**src/rtl/perm_step_counter.sv**
```systemverilog
// Timing responder for the bit-serial permutation controller: per-phase bit
// counter, saturating round counter and MSB-first round-constant serializer.
module perm_step_counter #(
  parameter int CNT_W      = 6,
  parameter int RND_W      = 4,
  parameter int MAX_ROUNDS = 12
) (
  input  logic             clk,
  input  logic             rst,
  input  logic             start_count,
  input  logic [CNT_W-1:0] value,
  output logic             count_done,
  output logic [CNT_W-1:0] bit_idx,
  input  logic             round_clear,
  input  logic [RND_W-1:0] rounds,
  input  logic             start_iteration,
  output logic             iteration_done,
  output logic [RND_W-1:0] round_idx,
  output logic             rc_bit
);

  localparam logic [RND_W-1:0] MAX_R = RND_W'(MAX_ROUNDS);

  logic [CNT_W-1:0] r_bit_idx;
  logic [RND_W-1:0] r_round_idx;
  logic [RND_W-1:0] r_rounds_q;
  logic             r_iter_done;

  logic [RND_W-1:0] w_round_next;
  logic [RND_W-1:0] w_rounds_sat;
  logic [7:0]       w_k;
  logic [7:0]       w_c;

  // value is compared live; a value lowered mid-phase lets the counter wrap
  assign count_done = start_count && (r_bit_idx == value);

  always_ff @(posedge clk or negedge rst) begin
    if (!rst) begin
      r_bit_idx <= '0;
    end else if (!start_count || count_done) begin
      r_bit_idx <= '0;
    end else begin
      r_bit_idx <= r_bit_idx + CNT_W'(1);
    end
  end

  assign w_rounds_sat = ((rounds == '0) || (rounds > MAX_R)) ? MAX_R : rounds;

  always_comb begin
    w_round_next = r_round_idx;
    if (start_iteration && (r_round_idx < r_rounds_q)) begin
      w_round_next = r_round_idx + RND_W'(1);
    end
  end

  always_ff @(posedge clk or negedge rst) begin
    if (!rst) begin
      r_round_idx <= '0;
      r_rounds_q  <= MAX_R;
      r_iter_done <= 1'b0;
    end else if (round_clear) begin
      r_round_idx <= '0;
      r_rounds_q  <= w_rounds_sat;
      r_iter_done <= 1'b0;
    end else begin
      r_round_idx <= w_round_next;
      r_iter_done <= (w_round_next == r_rounds_q);
    end
  end

  // Shorter schedules use the tail of the full constant table
  assign w_k = 8'(MAX_ROUNDS) - 8'(r_rounds_q) + 8'(r_round_idx);
  assign w_c = (w_k >= 8'(MAX_ROUNDS)) ? 8'h00 : {4'hF - w_k[3:0], w_k[3:0]};

  assign rc_bit = ((r_bit_idx >> 3) == '0) ? w_c[3'd7 - r_bit_idx[2:0]] : 1'b0;

  assign bit_idx        = r_bit_idx;
  assign round_idx      = r_round_idx;
  assign iteration_done = r_iter_done;

endmodule
```
**config.mk**
```make
export PLATFORM = ihp-sg13g2
export DESIGN_NAME = perm_step_counter
export DESIGN_NICKNAME = d
export VERILOG_FILES = /design/src/rtl/perm_step_counter.sv
export SDC_FILE = /design/constraint.sdc
export NUM_CORES = 1
export LEC_CHECK = 0
export ABC_CLOCK_PERIOD_IN_PS = 1960
export BUFFER_PORTS_ARGS = -buffer_cell sg13g2_buf_2
export CAP_MARGIN = 20
export CORE_AREA = 18 18 81 84
export DETAILED_ROUTE_END_ITERATION = 10
export DIE_AREA = 0 0 99 102
export PLACE_DENSITY = 0.83
export SLEW_MARGIN = 30
export SYNTH_ARGS = -nofsm -noshare
export SYNTH_HDL_FRONTEND = slang
export SYNTH_SLANG_ARGS = --single-unit
```
**constraint.sdc**
```tcl
create_clock -name clk -period 1.96 [get_ports clk]
set_clock_uncertainty 0.2 [all_clocks]
set_input_delay 0.196 -clock clk [delete_from_list [all_inputs] [get_ports clk]]
set_output_delay 0.196 -clock clk [all_outputs]
set_load 0.05 [all_outputs]
```
==> results of run 1 <==
-- cell families (layout without fill, tap and decap cells) --
group	count (synthesis)	count (layout)
AO/OA/AOI/OAI	29	29
flip-flops	15	15
buffers and inverters	16	52
XOR/XNOR	17	17
multiplexers	1	1
AND/OR/NAND/NOR	56	56
-- metrics by stage --
| stage | setup slack, ps | hold slack, ps |
|---|---|---|
| 2_1_floorplan | 97.7 | 93.0 |
| 3_3_place_gp | 322 | 112 |
| 3_5_place_dp | 267 | 115 |
| 4_1_cts | 51.1 | 12.5 |
| 5_1_grt | -11.5 | 9.80 |
| 6_report | 107 | 14.5 |
-- layout make-up --
cell class              instances  share of cell area [%]
repair buffers                 32                    14.0
clock inverters                 1                   0.242
clock buffers                   5                    2.02
flip-flops and latches         15                    33.0
inverters                      14                    3.39
multi-input cells             103                    47.4
-- placed cells by master (no fill, tap or decap) --
cell and instances:
sg13g2_buf_2 31, sg13g2_nor4_1 1, sg13g2_or3_1 2, sg13g2_xnor2_1 8, sg13g2_nor4_2 1, sg13g2_a21o_1 1, sg13g2_nor3_1 5, sg13g2_and2_1 3
sg13g2_mux2_2 1, sg13g2_nand2_1 11, sg13g2_a21oi_2 2, sg13g2_a22oi_1 2, sg13g2_or2_2 1, sg13g2_buf_8 1, sg13g2_o21ai_1 13, sg13g2_xor2_1 9
sg13g2_nand2b_1 2, sg13g2_inv_1 15, sg13g2_nand3_1 4, sg13g2_nor2_1 19, sg13g2_dfrbpq_1 11, sg13g2_nor2b_2 2, sg13g2_dfrbpq_2 4, sg13g2_a21oi_1 8
sg13g2_dlygate4sd3_1 2, sg13g2_and3_1 3, sg13g2_nand4_1 1, sg13g2_buf_1 3, sg13g2_a221oi_1 3, sg13g2_and4_1 1
-- cells in the mapped netlist, drive strengths merged --
cell type,n,area [um2]
a21o,1,12.7
a21oi,10,96.2
a221oi,3,43.5
a22oi,2,21.7
and2,3,27.2
and3,3,38.1
and4,1,14.5
buf,2,14.5
dfrbpq,15,735
inv,14,76.2
mux2,1,20.0
nand2,11,79.8
nand2b,2,18.1
nand3,4,36.3
nand4,1,10.9
nor2,19,138
nor2b,2,25.4
nor3,5,45.4
nor4,2,21.8
o21ai,13,118
or2,1,10.9
or3,2,25.4
xnor2,8,116
xor2,9,131
-- state kept, by name, summed over array words and instances, names as in the netlist --
register / cells
r_rounds_q: 4
bit_idx: 6
round_idx: 4
iteration_done: 1
-- critical path: cells and delay by family (launching register included) --
kind            cells  cell delay [ps]
simple gates        5              720
buf+inv             1              130
flops               1              220
compound gates      2              200
-- layer usage --
| metal | share of wire (%) | vias up | track usage (%) |
|---|---|---|---|
| Metal1 | - | 535 | - |
| Metal2 | 53 | 442 | 14.4 |
| Metal3 | 44 | 21 | 8.21 |
| Metal4 | 2.9 | 0 | 0.141 |
| Metal5 | 0 | - | 0 |
-- power by group --
| part | internal, uW | switching (uW) |
|---|---|---|
| Sequential | 436 | 20.4 |
| Clock | 52.0 | 71.3 |
| Combinational | 80.0 | 107 |
| Total | 568 | 199 |
-- worst paths after layout --
kind | end | startpoint | depth (start not counted)
worst max-delay path | rc_bit | r_rounds_q[1] | 8
worst min-delay path | r_rounds_q[1] | rounds[1] | 3
worst max register to register | iteration_done | round_idx[1] | 7
worst min register to register | bit_idx[0] | bit_idx[0] | 1
max in group asynchronous | bit_idx[0] | rst | 2
min in group asynchronous | round_idx[1] | rst | 1
-- what timing repair did --
action                     4_1_cts  5_1_grt
setup buffers                    0        0
resized for setup                0        7
hold buffers                     2        0
setup endpoints to repair        0        1
hold endpoints to repair         4        0
==> impl_summary.md, run 1 <==
Logic synthesis
Synthesis instantiated 25 different standard cells from the library. The share of the synthesized netlist area taken by xor and xnor gates is 13.2%. For this run, the number of Yosys warnings is 1. The portion of the post-synthesis area used by sequential elements is 39.2%.

After synthesis, the share of cell area in mux cells is 1.06%. A synthesized cell averages 14.0 um2. The post-synth net total is 149. The mapped netlist covers 1880 um2.

The synthesized netlist devotes 15.6% of its cell area to compound gates. The cell count after synthesis came out at 134. In this run, synthesis produced a sequential element count of 15. The area fraction in and, or, nand and nor cells after synthesis is 26.2%. By area, the combinational part of the netlist is dominated by simple AND/OR/NAND/NOR gates.

GRT
Global routing consumed, over all layers together, 5.53% of the routing resources. The number of global-route vias before repair was 1021. The first global-routing pass estimated 6200 um of wire.

The pin count of the biggest net entering global routing is 9. The initial antenna violation count came to 0. The total grt overflow is 0.

Finish
The total area of multi-input combinational cells is 1070 um2. The number of fill cells in the layout is 238. The number of antenna diodes in the final layout is 0. The area overhead of the layout relative to synthesis is 19.9%.

The sequential cells in the finished layout cover a total of 742 um2. The finished cells cover 2250 um2. Of the cells placed in the final design, the portion with a size suffix greater than 1 is 25.3%. The net count of the finished layout is 186.

The final cell count without fillers is 170. Once layout is complete, the utilization of the core stands at 56.1%.

Clocking
The number of H-tree levels is 2. The number of buffers inserted during clock tree synthesis is 5. The clock tree from TritonCTS is done. The number of clock sinks seen by CTS is 15. The number of buffers on the longest clock path is 2. Clock latency on the worst-skew pair, taken at its later pin, is 180 ps. The clock slew at the register clock pins of the worst setup and hold paths is 50 ps.

The clock root buffer master is sg13g2_buf_2.

Timing
Setup repair after global routing could not meet its margin everywhere. The final setup violation count is 0. Subtracting the final worst setup slack from the clock period gives 1850 ps.

The number of max-fanout violations in the final report is 0. Static timing analysis puts the maximum clock frequency at 0.540 GHz. The number of endpoints with negative hold slack in the final report came to 0.

At the pin with the least slew margin, the transition time is 258 ps. Setup total negative slack on the finished layout was measured at 0 ps. The final critical-path share of the clock period is 94.5%. The number of pins exceeding their max-slew limit in the final report is 0.

Measured against its own limit, the worst slew margin works out to 89.7%.

Floorplanning
For this configuration, the core starts out at a cell density of 46.8%. The vertical extent of the die is 102 um. The floorplan has 17 rows. The die boundary width is 99 um. The floorplan step defined a die boundary enclosing 10100 um2. The number of I/O pins is 28. The number of tap cells added at floorplan is 0.

The region available for standard cell placement spans 4010 um2.

Route
After detailed routing, the Metal4 layer carries 107 um of wire. After detailed routing, the average wire length per cell comes to 21.8 um. The Metal3 wire length is 1630 um. The Metal2 routed wirelength after detailed routing is 1960 um. The count of antenna-violating nets left after detailed routing is 0.

For this block, the initial DRC count from the detailed router was 86. Detailed routing inserted a total of 998 vias. After detailed routing, the number of vias per cell comes to 5.87. The final wirelength is 3700 um. The pre-antenna-repair detailed-routing pass consisted of 4 iterations.

The number of DRC violations after detailed routing is 0.

Setup path
The critical path startpoint category is a register. For this design, the slowest cell found on the critical path is sg13g2_dfrbpq_2. Along the worst path, the maximum fanout reaches 6.

Across all register-to-register paths, the minimum setup slack is 360 ps. The data arrival time at the worst-slack endpoint is 1460 ps. The critical path required time is 1560 ps.

The kind of critical path is register to output pin. The largest single stage delay on the critical path is 220 ps. The element type at the critical path end is an output pin. Walking the worst path, the cells encountered are or2_2 > and3_1 > o21ai_1 > and4_1 > o21ai_1 > and3_1 > nor4_2 > buf_8.

Power
After layout, the design draws a total of 767 uW. The largest voltage drop on the vdd net is 0.00142 V. The leakage power is 0.118 uW.

Power spread over the standard cell area amounts to 341 nW/um2.

Place
The estimated wirelength of the detail-placed design is 3030 um. The cell total after placement is 162. The count of input and output buffers is 27. The area after detailed placement is 2140 um2.

The final weighted congestion in routability-driven placement is 0.531.

Hold path
The path class of the tightest hold or removal check is primary input to register.

Status
The flow ran to the end, and the final reports show no timing, DRC or antenna violations.

Run
The number of max-capacitance violations reported is 0.
(Power assumes the default switching activity.)
==> run 2: changes to the inputs <==
==> constraint.sdc (replaced) <==
create_clock -name clk -period 1.96 [get_ports clk]
set_clock_uncertainty 0.2 [all_clocks]
set_input_delay 0.294 -clock clk [delete_from_list [all_inputs] [get_ports clk]]
set_output_delay 0.294 -clock clk [all_outputs]
set_load 0.05 [all_outputs]
==> run 2 against run 1 <==
Worst setup slack got worse by 110 ps. Via count increased by 6.4%. First-iteration DRC count increased by 28%. Clock-buffer cell count unchanged. Die area unchanged. Design area increased by 1.9%. Register-to-register slack improved by 30 ps. Final cell count increased by 4.7%. Routed wire length increased by 7.5%. Flip-flop and latch count unchanged. Largest power group unchanged.
==> impl_summary.md, run 2 (synthesis results as in run 1) <==
Floorplanning
The count of standard-cell rows is 17. The area enclosed by the die boundary is 10100 um2. The number of tap cells added at floorplan is 0. The number of I/O pins is 28. The initial core utilization is 46.8%. The placeable core region is 4010 um2.

In this run the horizontal extent of the chip is 99 um. Measured along the y axis, the die boundary spans 102 um.

Power
The worst-case IR drop observed on VDD is 0.00369 V. Power spread over the standard cell area amounts to 339 nW/um2. For this design the static power due to leakage is 0.117 uW.

The design draws 777 uW.

Setup path
The kind of cell with the highest combined delay on the critical path is simple AND/OR/NAND/NOR gates. For the worst setup path, the data required time is 1470 ps. STA classifies the critical path startpoint as a register. The standard cell with the maximum stage delay on the critical path is sg13g2_dfrbpq_1. The element type at the critical path end is an output pin.

The critical path is of the register to output pin type. In this run the worst path has a maximum fanout of 8. The largest stage delay on the critical path is 250 ps. Data arrives at the worst endpoint at 1470 ps. Walking the worst path, the cells encountered are nor2b_2 > and2_1 > o21ai_1 > buf_1 > and2_1 > a22oi_1 > a221oi_1 > nor4_2 > buf_8. The worst path buffer plus inverter count is 2. Counting stages on the worst path, the most repeated cell is sg13g2_and2_1.

GRT
The initial antenna violation count is 0. The first global-routing pass estimated 6140 um of wire. In the global route stage, overall resource usage came out at 5.53%. The number of global-route vias before repair came to 995. The total grt overflow is 0.

Entering global routing, the biggest net connects 9 pins.

Finish
For this run, the post-layout net count is 194. The most common library cell in the layout ignoring fill and taps is sg13g2_buf_2. The final cell count without fillers is 178. The number of inserted diodes is 0.

The flip-flop count of the largest register, all copies and words added is 6. The final cell utilization of the core is 57.2%. Cells with a size suffix above 1 make up 24.7% of the layout. The library cells used most frequently in the layout, excluding fill and tap cells, are sg13g2_buf_2, sg13g2_nor2_1, sg13g2_inv_1, sg13g2_o21ai_1, sg13g2_buf_1. From synthesis to final layout, the design area changed by 22.2%.

Route
The average vias per placed instance is 5.97. Dividing the detail-routed wire length by the instance count gives 22.3 um. The number of iterations in the first detailed-routing pass is 4. In this run, the number of DRC markers left after iteration 0 of detailed routing was 110.

The final wirelength is 3980 um. Once detail routing completed, the nets flagged for antenna violations numbered 0. Detailed routing inserted a total of 1062 vias.

The number of DRC violations after detailed routing is 0.

Timing
For the finished layout, the period the worst path requires is 1960 ps. Setup repair after global routing could not meet its margin everywhere. The total negative slack for setup checks is 0 ps. The timing-limited maximum frequency is 0.510 GHz. The worst relative slew slack is 89.8%. The number of pins exceeding their max-slew limit in the final report came to 0. The final critical-path share of the clock period is 100%.

At the pin with the least slew margin, the transition time is 256 ps. The number of endpoints with negative hold slack in the final report is 0. The number of max-fanout violations in the final report was 0. Setup violations remaining at the end of the flow were counted as 0.

Clocking
In this run the clock root is driven by a sg13g2_buf_2. The number of buffers inserted during clock tree synthesis is 5. The clock insertion delay at the later pin of the skew report is 180 ps.

The number of buffers on the longest clock path is 2. After clock tree synthesis, the clock-pin slew on the worst setup and hold paths is 50 ps. The number of H-tree levels is 2.

The number of hold buffers added after CTS is 0. The number of clock sinks seen by CTS is 15. TritonCTS built the clock tree.

Place
The HPWL after detailed placement is 3040 um. Including well taps, the total number of placed cells is 162. The congestion estimate from routability-driven global placement came to 0.548.

The count of input and output buffers is 27.

Status
The flow ran to the end, and the final reports show no timing, DRC or antenna violations.

Run
The tool flagged a number of max-cap violations equal to 0.

Hold path
The class of the worst hold path is primary input to register.
## run 2: cell count changes in the layout (fill, tap and decap cells not counted)
cell                  change
sg13g2_buf_1             +10
sg13g2_dlygate4sd3_1      -2
sg13g2_a21oi_1            +1
sg13g2_a21oi_2            -1
sg13g2_nand2_1            -1
sg13g2_nand2_2            +1
sg13g2_nand2b_1           -1
sg13g2_nand2b_2           +1
## run 2: path summary, 6_finish.rpt
check | startpoint | to | slack [ps] | depth (start not counted)
max in group asynchronous | rst | bit_idx[2] | 1110 | 2
worst max register to register | round_idx[0] | iteration_done | 390 | 7
worst min-delay path | round_clear | round_idx[1] | 80 | 2
min in group asynchronous | rst | r_rounds_q[1] | 160 | 1
worst min register to register | round_idx[3] | round_idx[3] | 130 | 2
worst max-delay path | round_idx[0] | rc_bit | 0.7 | 9
## run 2: cell type report
type	instances	area (um2)
Multi-Input combinational cell	103	1070
Timing Repair Buffer	40	354
Inverter	14	76.2
Clock buffer	5	45.4
Fill cell	235	1720
Sequential cell	15	742
Clock inverter	1	5.44
## run 2: per-layer routing
layer	part of all wire, %	routed length [um]	GRT usage, %	vias up
Metal2	53	2120	14.8	466
Metal4	5.5	217	0.141	0
Metal1	-	-	-	554
Metal5	0	0	0	-
Metal3	41	1640	7.92	42
## run 2: where the power goes
part	switching (uW)	internal, uW
Sequential	20.0	437
Clock	67.6	51.9
Combinational	114	86.3
Total	202	575
## run 2: worst register-to-register path: stages, from the launching register on
cell and delay [ps]:
sg13g2_dfrbpq_1 270, sg13g2_nor2b_2 90, sg13g2_a21oi_2 100, sg13g2_a21oi_1 90, sg13g2_o21ai_1 230, sg13g2_xnor2_1 130
sg13g2_or3_1 160, sg13g2_a221oi_1 140
## run 2: timing repair
item	CTS	global route
setup buffers	0	10
setup endpoints to repair	1	1
pin swaps	0	7
gates resized for setup	5	2
## run 2: stage by stage
step | worst slack (ps) | instance area, um2 | hold slack [ps]
2_1_floorplan | 12.4 | 1890 | 121
3_3_place_gp | 247 | 2140 | 110
3_5_place_dp | 170 | 2140 | 119
4_1_cts | 13.5 | 2210 | 76.6
5_1_grt | -113 | 2290 | 68.1
6_report | 0.716 | 2290 | 80.0
==> run 3: changes to the inputs <==
Settings changed: BUFFER_PORTS_ARGS -buffer_cell sg13g2_buf_2 to unset, DONT_BUFFER_PORTS set to 1, PLACE_DENSITY 0.83 to 0.61, REMOVE_ABC_BUFFERS set to 1.
==> run 3 against run 2 <==
The flow now finishes with violations (max-fanout violations). Non-clock buffer count fell by 24. Via count decreased by 11%. Combinational power is 11% lower. Power decreased by 2.6%. Global-route usage is 0.27 points lower. Fmax increased by 0.76%. Design area down 7.9%. Worst setup slack improved by 15 ps. Final cell count shrank 13%. Routed wire length shrank 10%.
==> impl_summary.md, run 3 (synthesis results as in run 1) <==
Clocking
The number of buffers on the longest clock path is 2. In this run the clock root is driven by a sg13g2_buf_2. Clock tree synthesis inserted a total of 5 buffers. TritonCTS built the clock tree.

After clock tree synthesis, the clock-pin slew on the worst setup and hold paths is 50 ps. The clock insertion delay at the later pin of the skew report is 180 ps. The number of H-tree levels is 2.

The number of clock sinks seen by CTS is 15.

Place
The final weighted congestion in routability-driven placement is 0.525. The count of input and output buffers is 0. Once detailed placement completed, the half-perimeter wirelength came to 2720 um.

Power
The leakage power is 0.124 uW. The worst-case IR drop observed on VDD is 0.00202 V. Dividing total power by cell area gives a power density of 358 nW/um2.

The sum of internal, switching and leakage power is 757 uW.

Floorplanning
For this configuration, the core starts out at a cell density of 46.8%. The area enclosed by the die boundary is 10100 um2. In this run the standard cell core region covers 4010 um2. The number of I/O pins is 28. In this run the vertical extent of the chip is 102 um. The design received a total of 0 well taps at floorplan. The count of standard-cell rows is 17. From left edge to right edge, the die measures 99 um.

Route
Dividing the detail-routed via count by the number of cells gives 6.13. The count of nets left with antenna violations once routing finished came out at 0. The number of iterations in the first detailed-routing pass is 4. The via count is 944. The wire length per cell is 23.2 um.

After the first detailed-routing iteration, the DRC count stood at 76. The number of DRC violations after detailed routing is 0. For this block, the routed nets add up to 3570 um of wire.

Timing
The timing-limited maximum frequency is 0.514 GHz. After layout, the worst path uses 99.2% of the clock period. Measured against its own limit, the worst slew margin works out to 82.9%.

The transition time at the pin with the least slew margin is 428 ps. The number of pins exceeding their max-slew limit in the final report was 0. Setup repair after global routing could not meet its margin everywhere. The number of max-fanout violations in the final report came to 1.

The clock period minus worst slack is 1940 ps. The total negative slack for setup checks is 0 ps. The number of endpoints with negative hold slack in the final report is 0. The final setup violation count is 0.

Finish
The most common library cell in the layout ignoring fill and taps is sg13g2_nor2_1. The share of post-route cells with drive strength above 1 is 10.4%. After the last flow step, the layout net total stands at 170. Relative to the synthesized area, the layout overhead comes to 12.6%.

Measured on the finished design, the core utilization comes to 52.7%. The library cells used most frequently in the layout, excluding fill and tap cells, are sg13g2_nor2_1, sg13g2_inv_1, sg13g2_o21ai_1, sg13g2_dfrbpq_1, sg13g2_nand2_1. The register with the most flip-flops in the layout has 6 of them. The number of inserted diodes is 0. The number of fill cells in the layout is 253.

GRT
The number of global-route vias before repair is 935. The total routing resource utilization after global routing is 5.26%. The pin count of the biggest net entering global routing is 16. The total grt overflow is 0. The initial antenna violation count came to 0. The global-route wire length before repair is 5690 um.

Hold path
In this run the worst hold path is classified as primary input to register.

Setup path
The worst setup path is captured at an output pin. The kind of critical path is register to output pin. STA puts the critical path data required time at 1470 ps. For this run, the slowest stage of the critical path takes 210 ps. Traced cell by cell, the critical path runs through or2_2 > and3_1 > o21ai_1 > and4_1 > o21ai_1 > and3_1 > nor4_2 > buf_8. STA classifies the critical path startpoint as a register.

The standard cell with the maximum stage delay on the critical path is sg13g2_dfrbpq_2. For the worst setup path, the data arrival time is 1450 ps. Of all nets on the critical path, the largest fanout is 6.

Status
The run finished, with violations left. The final reports fail on max-fanout violations.

Run
The number of max-capacitance violations reported is 0.
-- run 3: path summary, 6_finish.rpt --
path | from | endpoint | slack (ps) | depth (start not counted)
setup / recovery | r_rounds_q[1] | rc_bit | 20 | 8
max in group asynchronous | rst | bit_idx[3] | 760 | 1
hold reg to reg | r_rounds_q[1] | r_rounds_q[1] | 150 | 2
min in group asynchronous | rst | round_idx[2] | 370 | 1
setup reg to reg | r_rounds_q[1] | iteration_done | 360 | 7
hold / removal | round_clear | r_rounds_q[3] | 20 | 2
-- run 3: power breakdown --
group	switching, uW	total (uW)	internal [uW]
combinational	104	178	74.6
clock	70.9	123	52.0
sequential	19.4	456	436
-- run 3: area by class of cell --
class                   count  area [um2]  area share, %
multi-input cells         103        1070           50.5
flip-flops and latches     15         740           35.1
repair buffers             16         178           8.42
inverters                  14        76.2           3.61
clock buffers               5        45.4           2.15
clock inverters             1        5.44          0.258
-- run 3: through the flow --
stage / setup WS, ps / instance area (um2) / hold WS [ps] / cells
finish: 15.6 / 2110 / 20.2 / 154
global route: -114 / 2110 / 0.145 / 154
CTS: 0.831 / 2020 / 0.614 / 147
detailed placement: 176 / 1920 / 153 / 139
global placement: 219 / 1920 / 147 / 139
floorplan: -279 / 1860 / 119 / 132
-- run 3: layer usage --
layer | wire [um] | global-route usage, %
Metal2 | 1890 | 12.9
Metal5 | 0 | 0
Metal3 | 1590 | 8.55
Metal4 | 90 | 0
-- run 3: repair_timing --
| item | in CTS | in global routing |
|---|---|---|
| gates cloned | 0 | 0 |
| pin swaps | 1 | 8 |
| setup buffers | 0 | 3 |
| hold buffers | 2 | 3 |
| setup endpoints to repair | 1 | 1 |
| hold endpoints to repair | 9 | 16 |
| resized for setup | 4 | 2 |
-- run 3: worst max-delay path, delay by kind of cell (launching register included) --
family	cells	cell delay [ps]
flops	1	210
simple gates	5	710
compound gates	2	220
buf+inv	1	130
